$ cat src/rtl/rvx_irq_arbiter_pkg.sv
//------------------------------------------------------------------------------
// rvx_irq_arbiter_pkg
// Shared constants for the external interrupt arbiter: register byte offsets,
// claim FSM state encodings, the maximum source count and an ID type.
// Ports: none (package).
// Revision: 1.0 - initial release
//------------------------------------------------------------------------------
`default_nettype none

package rvx_irq_arbiter_pkg;

  localparam int RVX_IRQ_MAX_SOURCES = 31;

  localparam logic [4:0] RVX_IRQ_ARBITER_PENDING_ADDR = 5'h00;
  localparam logic [4:0] RVX_IRQ_ARBITER_ENABLE_ADDR  = 5'h04;
  localparam logic [4:0] RVX_IRQ_ARBITER_EDGE_ADDR    = 5'h08;
  localparam logic [4:0] RVX_IRQ_ARBITER_CLAIM_ADDR   = 5'h0C;
  localparam logic [4:0] RVX_IRQ_ARBITER_STATUS_ADDR  = 5'h10;

  localparam logic [0:0] RVX_IRQ_STATE_IDLE    = 1'b0;
  localparam logic [0:0] RVX_IRQ_STATE_CLAIMED = 1'b1;

  // Source ID: source i is ID i+1, ID 0 means "none".
  typedef logic [4:0] irq_id_t;

  // Register decode uses bits [4:2] only; the byte lane bits are ignored.
  function automatic logic [4:0] reg_offset(input logic [4:0] addr);
    return {addr[4:2], 2'b00};
  endfunction

endpackage

`default_nettype wire

$ cat src/rtl/rvx_irq_gateway.sv
//------------------------------------------------------------------------------
// rvx_irq_gateway
// Per-source interrupt gateway: optional 2-flop synchronizer (macro
// RVX_IRQ_ARBITER_SYNC_EN), edge history and the pending latch.
// Ports:
//   clock, reset_n   clock and asynchronous active-low reset
//   src              raw request line
//   edge_mode        1 = rising-edge capture, 0 = level capture
//   in_service       this source's ID is currently claimed
//   claim_clear      this source is being claimed this cycle
//   pending          latched request
// Revision: 1.0 - initial release
//------------------------------------------------------------------------------
`default_nettype none

module rvx_irq_gateway (
  input  logic clock,
  input  logic reset_n,
  input  logic src,
  input  logic edge_mode,
  input  logic in_service,
  input  logic claim_clear,
  output logic pending
);

  logic sampled;
  logic prev;
  logic set_req;

`ifdef RVX_IRQ_ARBITER_SYNC_EN
  logic sync_meta;
  logic sync_out;

  always_ff @(posedge clock or negedge reset_n) begin
    if (!reset_n) begin
      sync_meta <= 1'b0;
      sync_out  <= 1'b0;
    end else begin
      sync_meta <= src;
      sync_out  <= sync_meta;
    end
  end

  assign sampled = sync_out;
`else
  assign sampled = src;
`endif

  // Edge mode may re-arm while in service; level mode waits until the
  // source is released from service so a held line is not claimed twice.
  assign set_req = edge_mode ? (sampled & ~prev) : (sampled & ~in_service);

  always_ff @(posedge clock or negedge reset_n) begin
    if (!reset_n) begin
      prev    <= 1'b0;
      pending <= 1'b0;
    end else begin
      prev <= sampled;
      // A claim wins over a coincident set, so a level source held high is
      // not re-latched on the claim edge itself.
      if (claim_clear) begin
        pending <= 1'b0;
      end else if (set_req) begin
        pending <= 1'b1;
      end
    end
  end

endmodule

`default_nettype wire

$ cat src/rtl/rvx_irq_arbiter.sv
//------------------------------------------------------------------------------
// rvx_irq_arbiter
// Shares the machine external interrupt among up to 31 sources. Fixed
// priority (lowest ID wins), claim/complete register pair with one claim
// outstanding. Optional input synchronizers: RVX_IRQ_ARBITER_SYNC_EN.
// Ports:
//   clock, reset_n   clock and asynchronous active-low reset
//   irq_sources      raw peripheral request lines
//   rw_address       register byte address ([4:2] decoded)
//   read_request     single-cycle read strobe
//   write_request    single-cycle write strobe
//   write_data       write payload
//   read_data        registered read result, held until next read
//   irq_external     registered interrupt request to the CSR file
// Revision: 1.0 - initial release
//------------------------------------------------------------------------------
`default_nettype none

import rvx_irq_arbiter_pkg::*;

module rvx_irq_arbiter #(
  parameter int NUM_SOURCES = 16
) (
  input  logic                   clock,
  input  logic                   reset_n,
  input  logic [NUM_SOURCES-1:0] irq_sources,
  input  logic [4:0]             rw_address,
  input  logic                   read_request,
  input  logic                   write_request,
  input  logic [31:0]            write_data,
  output logic [31:0]            read_data,
  output logic                   irq_external
);

  localparam int PAD = 32 - NUM_SOURCES;

  logic [NUM_SOURCES-1:0] enable_q;
  logic [NUM_SOURCES-1:0] edge_q;
  logic [NUM_SOURCES-1:0] pending;
  logic [NUM_SOURCES-1:0] claim_clear;
  logic [NUM_SOURCES-1:0] in_service;
  logic [0:0]             state_q;
  irq_id_t                id_q;

  logic                   win_valid;
  irq_id_t                win_id;
  logic [4:0]             offset;
  logic                   is_claim;
  logic                   claim_take;
  logic                   complete;
  logic [31:0]            rd_mux;
  logic                   unused_bits;

  assign unused_bits = ^write_data[31:NUM_SOURCES];

  // Scan from the top so the lowest enabled pending source is left last.
  always_comb begin
    win_valid = 1'b0;
    win_id    = '0;
    for (int i = NUM_SOURCES - 1; i >= 0; i--) begin
      if (pending[i] && enable_q[i]) begin
        win_valid = 1'b1;
        win_id    = 5'(i + 1);
      end
    end
  end

  assign offset     = reg_offset(rw_address);
  assign is_claim   = (offset == RVX_IRQ_ARBITER_CLAIM_ADDR);
  assign claim_take = read_request & is_claim & (state_q == RVX_IRQ_STATE_IDLE) & win_valid;
  assign complete   = write_request & is_claim & (state_q == RVX_IRQ_STATE_CLAIMED) &
                      (write_data[4:0] == id_q);

  for (genvar i = 0; i < NUM_SOURCES; i++) begin : g_src
    assign claim_clear[i] = claim_take & (win_id == 5'(i + 1));
    assign in_service[i]  = (state_q == RVX_IRQ_STATE_CLAIMED) & (id_q == 5'(i + 1));

    rvx_irq_gateway u_gateway (
      .clock      (clock),
      .reset_n    (reset_n),
      .src        (irq_sources[i]),
      .edge_mode  (edge_q[i]),
      .in_service (in_service[i]),
      .claim_clear(claim_clear[i]),
      .pending    (pending[i])
    );
  end

  // Read mux reflects pre-write state, so a same-cycle claim read and
  // complete write returns 0 and the claim only sees IDLE next cycle.
  always_comb begin
    rd_mux = '0;
    case (offset)
      RVX_IRQ_ARBITER_PENDING_ADDR: rd_mux = {{PAD{1'b0}}, pending};
      RVX_IRQ_ARBITER_ENABLE_ADDR:  rd_mux = {{PAD{1'b0}}, enable_q};
      RVX_IRQ_ARBITER_EDGE_ADDR:    rd_mux = {{PAD{1'b0}}, edge_q};
      RVX_IRQ_ARBITER_CLAIM_ADDR:   rd_mux = (state_q == RVX_IRQ_STATE_IDLE && win_valid) ?
                                             {27'd0, win_id} : 32'd0;
      RVX_IRQ_ARBITER_STATUS_ADDR:  rd_mux = {(state_q == RVX_IRQ_STATE_CLAIMED), 26'd0, id_q};
      default:                      rd_mux = '0;
    endcase
  end

  always_ff @(posedge clock or negedge reset_n) begin
    if (!reset_n) begin
      enable_q     <= '0;
      edge_q       <= '0;
      state_q      <= RVX_IRQ_STATE_IDLE;
      id_q         <= '0;
      read_data    <= '0;
      irq_external <= 1'b0;
    end else begin
      irq_external <= (state_q == RVX_IRQ_STATE_IDLE) & win_valid;

      if (read_request) begin
        read_data <= rd_mux;
      end

      if (write_request && offset == RVX_IRQ_ARBITER_ENABLE_ADDR) begin
        enable_q <= write_data[NUM_SOURCES-1:0];
      end
      if (write_request && offset == RVX_IRQ_ARBITER_EDGE_ADDR) begin
        edge_q <= write_data[NUM_SOURCES-1:0];
      end

      // claim_take requires IDLE and complete requires CLAIMED, so they
      // never fire together.
      if (complete) begin
        state_q <= RVX_IRQ_STATE_IDLE;
        id_q    <= '0;
      end else if (claim_take) begin
        state_q <= RVX_IRQ_STATE_CLAIMED;
        id_q    <= win_id;
      end
    end
  end

endmodule

`default_nettype wire
$ cat config.mk
export PLATFORM = ihp-sg13g2
export DESIGN_NAME = rvx_irq_arbiter
export DESIGN_NICKNAME = d
export VERILOG_FILES = /design/src/rtl/rvx_irq_arbiter_pkg.sv /design/src/rtl/rvx_irq_gateway.sv /design/src/rtl/rvx_irq_arbiter.sv
export SDC_FILE = /design/constraint.sdc
export NUM_CORES = 1
export LEC_CHECK = 0
export BUFFER_PORTS_ARGS = -buffer_cell sg13g2_buf_2
export CORE_MARGIN = 25
export CORE_UTILIZATION = 55
export DETAILED_ROUTE_END_ITERATION = 8
export PLACE_DENSITY = 0.8
export SLEW_MARGIN = 0
export SYNTH_ARGS = -nofsm -noshare
export SYNTH_HDL_FRONTEND = slang
export SYNTH_SLANG_ARGS = --single-unit
$ cat constraint.sdc
create_clock -name clock -period 2.54 [get_ports clock]
set_input_delay 0.254 -clock clock [delete_from_list [all_inputs] [get_ports clock]]
set_output_delay 0.254 -clock clock [all_outputs]
set_load 0.05 [all_outputs]
==> results of run 1 <==
power by group:
part	switching (mW)	total [mW]	internal, mW
registers	0.133	2.20	2.06
logic	0.338	0.580	0.242
clock network	0.340	0.825	0.484
total	0.812	3.60	2.79
layout make-up:
cell class                      count  area share (%)
Sequential cell                    88            48.2
Multi-Input combinational cell    282            34.5
Timing Repair Buffer              101            11.0
Clock buffer                       17            4.38
Tie cell                           15            1.22
Clock inverter                      8           0.487
Inverter                            4           0.243
timing repair:
item | 4_1_cts | 5_1_grt
hold endpoints to repair | 2 | 14
hold buffers | 2 | 14
setup endpoints to repair | 0 | 0
setup buffers | 0 | 0
metal layers:
metal,vias up,part of all wire (%)
Metal5,-,0.30
Metal2,1592,50
Metal3,83,48
Metal1,1713,-
Metal4,6,2.5
cell usage in the layout (no fill, tap or decap), drive strengths merged:
master,count
and2,12
and4,1
a221oi,5
and3,3
nor4,4
tielo,15
nand3,7
a21o,1
mux2,50
nand3b,3
nand4,4
inv,12
nor3,14
o21ai,22
nand2,20
xnor2,3
a21oi,55
a22oi,25
dfrbpq,88
dlygate4sd3,16
nor2b,7
xor2,2
buf,102
nand2b,20
or2,4
nor2,20
worst reg2reg max path: stages (launching register included):
cell and delay (ns):
dfrbpq_1 0.22, a22oi_1 0.18, nand4_1 0.31, nand2b_1 0.15, o21ai_1 0.24, buf_1 0.22, mux2_2 0.21
how the worst max path moves through the flow:
stage,end,cells past startpoint
2_1_floorplan,id_q[2],6
3_3_place_gp,enable_q[14],6
3_5_place_dp,id_q[3],6
4_1_cts,id_q[3],6
5_1_grt,id_q[3],6
6_report,id_q[3],6
synthesized netlist by cell type (2+ instances only):
cell	instances	area (sq um)
buf_4	4	58.1
nand3b_1	3	38.1
nor4_1	4	43.5
mux2_1	47	853
a22oi_1	25	271
nand3_1	7	63.5
buf_2	5	45.4
buf_1	22	160
nor2b_1	7	63.5
dfrbpq_1	88	4310
nand2_1	20	145
nor2_1	20	145
mux2_2	3	59.9
inv_1	4	21.8
a21oi_1	55	499
nand2b_1	20	181
nor3_1	14	127
and2_1	12	109
o21ai_1	22	200
a221oi_1	5	72.6
or2_1	4	36.3
and3_1	3	38.1
xor2_1	2	29.0
xnor2_1	3	43.5
nand4_1	4	43.5
through the flow:
stage	power, mW	setup slack, ns	hold WS (ns)	util [%]	cell area (sq um)
after floorplan	2.56	1.36	0.271	-	7820
after global placement	2.74	0.988	0.279	61.9	8250
after detailed placement	2.77	0.955	0.281	61.9	8250
after CTS	3.59	0.935	0.00176	65.4	8720
after global routing	3.74	0.784	0.0810	67.1	8950
final	3.60	0.900	0.114	67.1	8950
sequential cells by signal, summed over array words and instances, names as in the netlist:
| signal | cells |
|---|---|
| enable_q | 16 |
| state_q | 1 |
| g_src.u_gateway.prev | 16 |
| id_q | 5 |
| edge_q | 16 |
| irq_external | 1 |
| g_src.u_gateway.pending | 16 |
| read_data | 17 |
cells by family (layout without fill, tap and decap cells):
logic type / after synthesis / after routing / synth area share [%]
flip-flops: 88 / 88 / 55.9
AO/OA/AOI/OAI: 108 / 108 / 13.7
buffers and inverters: 36 / 130 / 4.00
multiplexers: 50 / 50 / 11.8
XOR/XNOR: 5 / 5 / 0.941
other: 1 / 15 / 0.0941
AND/OR/NAND/NOR: 119 / 119 / 13.6
==> results.md, run 1 <==
- Outcome: finished, violations left
- Violations in the final reports: max-fanout violations
- Clk sinks: approximately 90
- GRT overflow: 0
- Area Overhead vs Synth: 15.9%
- Num CTS Buffers: 17
- Setup violators final: 0
- Metal3 wire length: between 7 and 8 mm
- Crit path cell chain: a22oi_1 > nand4_1 > nand2b_1 > o21ai_1 > buf_1 > mux2_2
- Synth warnings: 1
- Worst min-delay path category: in -> reg
- F_max: between 600 and 700 MHz
- Syn_area_per_cell: approximately 19 sq um
- Routed Metal2 length: 7.98 mm
- Crit Reg-Reg Startpoint: enable_q[7]
- GR peak layer: Metal2
- Gr usage total: a little under 8%
- Pleak: around 330 nW
- Hold Path Depth: 2
- Post-CTS sizing: 0
- Netlist cell types: 29
- Register area: about 4300 sq um
- CP max stage delay: about 0.31 ns
- Clk pin slew, worst setup/hold paths: around 0.03 ns
- First-pass GRT wire length: 24.4 mm
- Family with the most delay on the worst path: simple AND/OR/NAND/NOR gates
- Post-DP HPWL: roughly 13 mm
- H-Tree Depth: 4
- GR Util Metal2: 18.7%
- Layout Nets: between 500 and 600
- Syn Std Cell Area: 7720 sq um
- Initial antenna violation count: 0
- Worst-path maximum fanout: 7
- Final count of hold timing violations: 0
- DR iter-0 viols: between 200 and 300
- Starting Density: slightly below 60%
- Minimum clock period: 1.64 ns
- Die height: 168 um
- TritonCTS clock tree: done
- Seq cells post-synth: 88
- Setup CP Type: reg -> reg
- Clock tree buffer depth: 2
- FF-to-FF path depth: 6
- Power Dens Cells: about 400 nW/um^2
- Slew @ Worst Pin: ~0.34 ns
- Crit path buffers/inverters: 1
- Post-Layout Cell Count: roughly 500
- MaxCap Viol Count: 0
- Final GP Congestion: 0.534
- Total negative slack: 0 ns
- R2r setup slk: 0.90 ns
- Final clock skew: roughly 0.0041 ns
- Vias in the first global route: between 3k and 4k
- Num tapcells: 0
- Drt first pass iters: 4
- Max-fanout violation count: 1
- CP max stage cell: nand4_1
- # rows: 30
- Share of cells above drive strength 1: 14.8%
- Startpoint types: flip-flop
- Drt wl/cell: 31.1 um
- Fill count: 627
- Antenna Violating Nets Remaining: 0
- Top_reg_cell synth: dfrbpq_1
- CP arrival: 1.86 ns
- Clk root buf: buf_4
- Crit path launch: enable_q[7]
- PortBufs: between 50 and 60
- GR Util Metal3: between 10 and 15%
- Required @ worst endpoint: around 2.8 ns
- Die area: roughly 28,000 sq um
- Post-route DRC: 0
- Crit. End Element: flip-flop
- Drt total wl: around 16 mm
- R2R Path End: id_q[3]
- Clk Latency, worst-skew pair: about 0.34 ns
- VDD IR max: between 5000 and 6000 uV
- GR Layer Usage Metal4: 0%
- Hold EP: enable_q[13]
- Slew margin rel.: 86.5%
- Die width: roughly 170 um
- Unrepaired setup endpoints after global routing: no
- I/O Pins: 90
- Metal4 wire len: slightly below 400 um
- Area occupied by multi-input gates: 3090 sq um
- Post-synthesis sequential area ratio: 55.9%
- Largest net degree at the start of global routing: 17
- Final period util: 64.6%
- Placed instance count: approximately 470
- Worst Min Path Start: write_data[13]
- Core ar.: approximately 13,000 sq um
- Antenna diodes: 0
- Post-Synthesis Cells: about 410
- Fin. max-slew vios: 0
- Routed vias/inst: 6.59
- Routed vias: roughly 3.4k
Power figures use the tool's default switching activity.
==> inputs of run 2 (changes only) <==
- clock period: 2.54 -> 1.6 ns (I/O delays scaled with it)
==> results.md, run 2 (synthesis results as in run 1) <==
- Power Dens Cells: 628 nW/um^2 (+56%)
- Antenna diodes: 0 (unchanged)
- Commonest non-fill, non-tap cell in the layout: dfrbpq_1
- Clk sinks: 88 (unchanged)
- Final clock skew: 0.00433 ns (+0.000234 ns)
- Final period util: 88.9% (+24 points)
- Vias in the first global route: 3,557 (+2.0%)
- Area Overhead vs Synth: 18.6%
- Routed vias: 3,505 (+3.3%)
- Die area: 28,400 sq um (unchanged)
- Hold Path Depth: 2 (unchanged)
- F_max: 703 MHz (+15%)
- Num CTS Buffers: 17 (unchanged)
- VDD IR max: 13,600 uV (+170%)
- Minimum clock period: 1.42 ns (-0.218 ns)
- MaxCap Viol Count: 0 (unchanged)
- Initial antenna violation count: 0 (unchanged)
- Post-route DRC: 0 (unchanged)
- Outcome: finished, violations left
- CP arrival: 1.62 ns (-0.24 ns)
- Worst-path maximum fanout: 6 (-1)
- Final GP Congestion: 0.529 (-0.84%)
- # rows: 30 (unchanged)
- Commonest cells after routing, fill and taps aside: dfrbpq_1 (88), buf_2 (57), a21oi_1 (55)
- Most flop-heavy register: read_data
- Startpoint types: flip-flop
- DR iter-0 viols: 278 (+8.2%)
- Drt first pass iters: 4 (unchanged)
- PortBufs: 56 (unchanged)
- Post-DP HPWL: 12.6 mm (+0.47%)
- Unrepaired setup endpoints after global routing: no
- Worst min-delay path category: in -> reg
- Drt total wl: 16.4 mm (+2.3%)
- Max-fanout violation count: 1 (unchanged)
- Die width: 168 um (unchanged)
- Total negative slack: 0 ns (unchanged)
- Largest net degree at the start of global routing: 17 (unchanged)
- Gr usage total: 7.89% (+0.17 points)
- Fill count: 603 (-3.8%)
- Final count of hold timing violations: 0 (unchanged)
- Layout Nets: 584 (+3.2%)
- Setup violators final: 0 (unchanged)
- Crit path launch: enable_q[5]
- Required @ worst endpoint: 1.80 ns (-0.96 ns)
- I/O Pins: 90 (unchanged)
- Antenna Violating Nets Remaining: 0 (unchanged)
- Clock tree buffer depth: 2 (unchanged)
- Fin. max-slew vios: 0 (unchanged)
- Slew @ Worst Pin: 0.321 ns (-0.0179 ns)
- Num tapcells: 0 (unchanged)
- Starting Density: 57.9% (unchanged)
- Crit. End Element: flip-flop
- Clk Latency, worst-skew pair: 0.34 ns (about the same)
- Slew margin rel.: 87.2% (+0.71 points)
- WHS: 0.0232 ns (-0.0908 ns)
- Pleak: 329 nW (-1.4%)
- Clk pin slew, worst setup/hold paths: 0.04 ns (about the same)
- FF-to-FF path depth: 7 (+1)
- Worst Min Path Start: read_request
- First-pass GRT wire length: 24.9 mm (+2.0%)
- Clk root buf: buf_4
- H-Tree Depth: 4 (unchanged)
- GRT overflow: 0 (unchanged)
- Die height: 168 um (unchanged)
- Core ar.: 13,300 sq um (unchanged)
- Violations in the final reports: max-fanout violations
- Share of cells above drive strength 1: 14.4% (-0.31 points)
- Setup CP Type: reg -> reg
- Routed vias/inst: 6.58 (-0.22%)
- Max reg flops: 17 (unchanged)
- Crit Reg-Reg Startpoint: enable_q[5]
- TritonCTS clock tree: done
- Drt wl/cell: 30.8 um (-1.2%)
[run 2: changes by cell type in the layout (fill, tap and decap cells not counted)]
cell           change
buf_2              +1
dlygate4sd3_1      +8
buf_1              +9
[run 2: worst max-delay path: stages (launching register included)]
cell,delay [ns]
dfrbpq_1,0.22
a22oi_1,0.21
and2_1,0.15
nand2_1,0.10
o21ai_1,0.24
buf_1,0.20
nand3_1,0.11
o21ai_1,0.06
[run 2: path summary, 6_finish.rpt]
| check | slack (ns) | endpoint |
|---|---|---|
| worst min register to register | 0.29 | read_data[10] |
| worst max register to register | 0.18 | id_q[0] |
| max in group asynchronous | 1.01 | read_data[10] |
| worst min-delay path | 0.02 | read_data[3] |
| worst max-delay path | 0.18 | id_q[0] |
| min in group asynchronous | 0.05 | enable_q[1] |
[run 2: repair_timing]
action,4_1_cts,5_1_grt
setup buffers,0,3
resized for setup,0,0
hold buffers,16,8
endpoints found under the hold margin,16,13
endpoints found under the setup margin,0,1
[run 2: area by class of cell]
type	instances	area, sq um	area share [%]
tie cells	15	109	1.19
flip-flops and latches	88	4310	47.1
multi-input cells	282	3090	33.8
repair buffers	119	1180	12.9
clock buffers	17	392	4.28
inverters	4	21.8	0.238
clock inverters	8	43.5	0.476
[run 2: stage by stage]
stage / std cells / power (mW) / setup slack [ns] / instance area (sq um) / utilization, %
2_1_floorplan: 421 / 4.07 / 0.452 / 7820 / -
3_3_place_gp: 481 / 4.36 / 0.193 / 8300 / 62.3
3_5_place_dp: 481 / 4.39 / 0.133 / 8300 / 62.3
4_1_cts: 522 / 5.74 / 0.133 / 9000 / 67.5
5_1_grt: 533 / 5.96 / 0.0750 / 9150 / 68.6
6_report: 533 / 5.75 / 0.178 / 9150 / 68.6
[run 2: metal layers]
layer | global-route usage, % | routed length [um] | part of all wire (%)
Metal2 | 19.2 | 8010 | 49
Metal4 | 0.142 | 756 | 4.6
Metal5 | 0 | 1 | 0.0061
Metal3 | 12.9 | 7640 | 47
[run 2: power breakdown]
group          switching (mW)  total (mW)  internal (mW)
registers               0.210        3.48           3.27
clock network           0.549        1.32          0.769
logic                   0.545       0.946          0.400
total                    1.30        5.75           4.44
==> inputs of run 3 (changes only) <==
- BUFFER_PORTS_ARGS: -buffer_cell sg13g2_buf_2 -> unset
- DONT_BUFFER_PORTS: unset -> 1
- HOLD_SLACK_MARGIN: unset -> 0.12
- PLACE_DENSITY: 0.8 -> 0.73
==> results.md, run 3 (synthesis results as in run 1) <==
- Slew @ Worst Pin: 0.347 ns (+0.0263 ns)
- CP max stage cell: dlygate4sd3_1
- Unrepaired setup endpoints after global routing: no
- Cell mode on critical path: a21oi_1
- Minimum clock period: 1.50 ns (+0.0770 ns)
- Drt wl/cell: 33.3 um (+8.1%)
- Largest net degree at the start of global routing: 89 (+72)
- Clk sinks: 88 (unchanged)
- Routed vias: 3,262 (-6.9%)
- Outcome: finished, violations left
- I/O Pins: 90 (unchanged)
- Max reg flops: 17 (unchanged)
- Post-Layout Cell Count: 474 (-11%)
- Post-CTS sizing: 0 (unchanged)
- DR iter-0 viols: 194 (-30%)
- Required @ worst endpoint: 1.82 ns (+0.02 ns)
- Setup bufs post-CTS: 0 (unchanged)
- Antenna Violating Nets Remaining: 0 (unchanged)
- Finished Core Util: 66.1% (-2.5 points)
- Pleak: 346 nW (+5.3%)
- Die height: 168 um (unchanged)
- Power Dens Cells: 645 nW/um^2 (+2.7%)
- Fin. max-slew vios: 0 (unchanged)
- H-Tree Depth: 4 (unchanged)
- Post-route DRC: 0 (unchanged)
- TritonCTS clock tree: done
- Fill count: 617 (+2.3%)
- Share of cells above drive strength 1: 4.64% (-9.8 points)
- Post-cts hold buffer count: 40 (+24)
- Initial antenna violation count: 0 (unchanged)
- Final count of hold timing violations: 0 (unchanged)
- Routed vias/inst: 6.88 (+4.7%)
- Drt first pass iters: 5 (+1)
- Max-fanout violation count: 2 (+1)
- Total negative slack: 0 ns (unchanged)
- Placed instance count: 403 (-16%)
- Violations in the final reports: max-fanout violations
- Final clock skew: 0.00641 ns (+0.00208 ns)
- Worst-path maximum fanout: 5 (-1)
- GRT overflow: 0 (unchanged)
- Final GP Congestion: 0.521 (-1.5%)
- Num tapcells: 0 (unchanged)
- CP arrival: 1.72 ns (+0.10 ns)
- Setup violators final: 0 (unchanged)
- Clk Latency, worst-skew pair: 0.33 ns (about the same)
- Worst min-delay path category: in -> reg
- Core ar.: 13,300 sq um (unchanged)
- Crit path buffers/inverters: 1 (unchanged)
- Layout Nets: 525 (-10%)
- CP max stage delay: 0.37 ns (+0.13 ns)
- Final period util: 93.7% (+4.8 points)
- Clock tree buffer depth: 2 (unchanged)
- Startpoint types: flip-flop
- Vias in the first global route: 3,370 (-5.3%)
- Commonest non-fill, non-tap cell in the layout: dfrbpq_1
- Num CTS Buffers: 17 (unchanged)
- PortBufs: 0 (-100%)
- Metal3 wire length: 7.58 mm (-0.72%)
- Family with the most delay on the worst path: compound AO/OA/AOI/OAI gates
- Starting Density: 57.9% (unchanged)
- Die width: 168 um (unchanged)
- F_max: 667 MHz (-5.1%)
- Tot Pwr: 5.69 mW (-1.1%)
- Crit path cell chain: a22oi_1 > and2_1 > nand2_1 > a21oi_1 > a221oi_1 > a21oi_1 > dlygate4sd3_1
- MaxCap Viol Count: 0 (unchanged)
- Clk pin slew, worst setup/hold paths: 0.03 ns (about the same)
- Crit. End Element: flip-flop
- VDD IR max: 11,500 uV (-15%)
- Die area: 28,400 sq um (unchanged)
- Metal4 wire len: 525 um (-31%)
- Setup CP Type: reg -> reg
- Most flop-heavy register: read_data
- Routed Metal2 length: 7.65 mm (-4.5%)
- Antenna diodes: 0 (unchanged)
- Post-DP HPWL: 11.4 mm (-9.2%)
- Gr usage total: 7.56% (-0.33 points)
- WHS: 0.143 ns (+0.120 ns)
- # rows: 30 (unchanged)
- Drt total wl: 15.8 mm (-3.9%)
- Area Overhead vs Synth: 14.2%
- Slew margin rel.: 86.2% (-1.1 points)
- Clk root buf: buf_4
- First-pass GRT wire length: 24.0 mm (-3.8%)
- Commonest cells after routing, fill and taps aside: dfrbpq_1 (88), a21oi_1 (55), mux2_1 (47)
## run 3: cell types whose count changed in the layout (fill, tap and decap cells not counted), sizes merged
cell / before / now
buf: 112 / 36
dlygate4sd3: 24 / 41
## run 3: path summary, 6_finish.rpt
check | from | endpoint | slack (ns) | depth (start not counted)
max | enable_q[7] | read_data[2] | 0.10 | 7
min | rw_address[3] | read_data[10] | 0.14 | 3
max reg2reg | enable_q[7] | read_data[2] | 0.10 | 7
min reg2reg | g_src[2].u_gateway.pending | g_src[2].u_gateway.pending | 0.32 | 2
max in group asynchronous | reset_n | edge_q[11] | 0.98 | 2
min in group asynchronous | reset_n | edge_q[14] | 0.57 | 2
## run 3: tightest hold or removal path, stage by stage
cell and delay (ns):
mux2_1 0.09, a22oi_1 0.08, o21ai_1 0.09
## run 3: where the power goes
part	switching (mW)	internal [mW]
registers	0.299	3.28
logic	0.422	0.370
clock network	0.552	0.768
## run 3: metrics by stage
| step | worst slack [ns] | cell area [sq um] |
|---|---|---|
| floorplan | 0.452 | 7820 |
| CTS | 0.109 | 8720 |
| finish | 0.101 | 8810 |
| detailed placement | 0.309 | 7640 |
| global placement | 0.319 | 7640 |
| global route | 0.0372 | 8810 |
## run 3: area by class of cell
class / instances / area (sq um) / share of cell area [%]
clock buffers: 17 / 392 / 4.45
clock inverters: 8 / 43.5 / 0.494
inverters: 4 / 21.8 / 0.247
multi-input cells: 282 / 3090 / 35.1
flip-flops and latches: 88 / 4310 / 48.9
tie cells: 15 / 109 / 1.24
repair buffers: 60 / 847 / 9.61
## run 3: metal layers
metal   vias to the layer above  share of wire (%)  global-route usage (%)
Metal1                     1633                  -                       -
Metal3                       92                 48                    12.9
Metal4                        2                3.3                   0.126
Metal2                     1535                 48                    17.7
Metal5                        -               0.10                       0
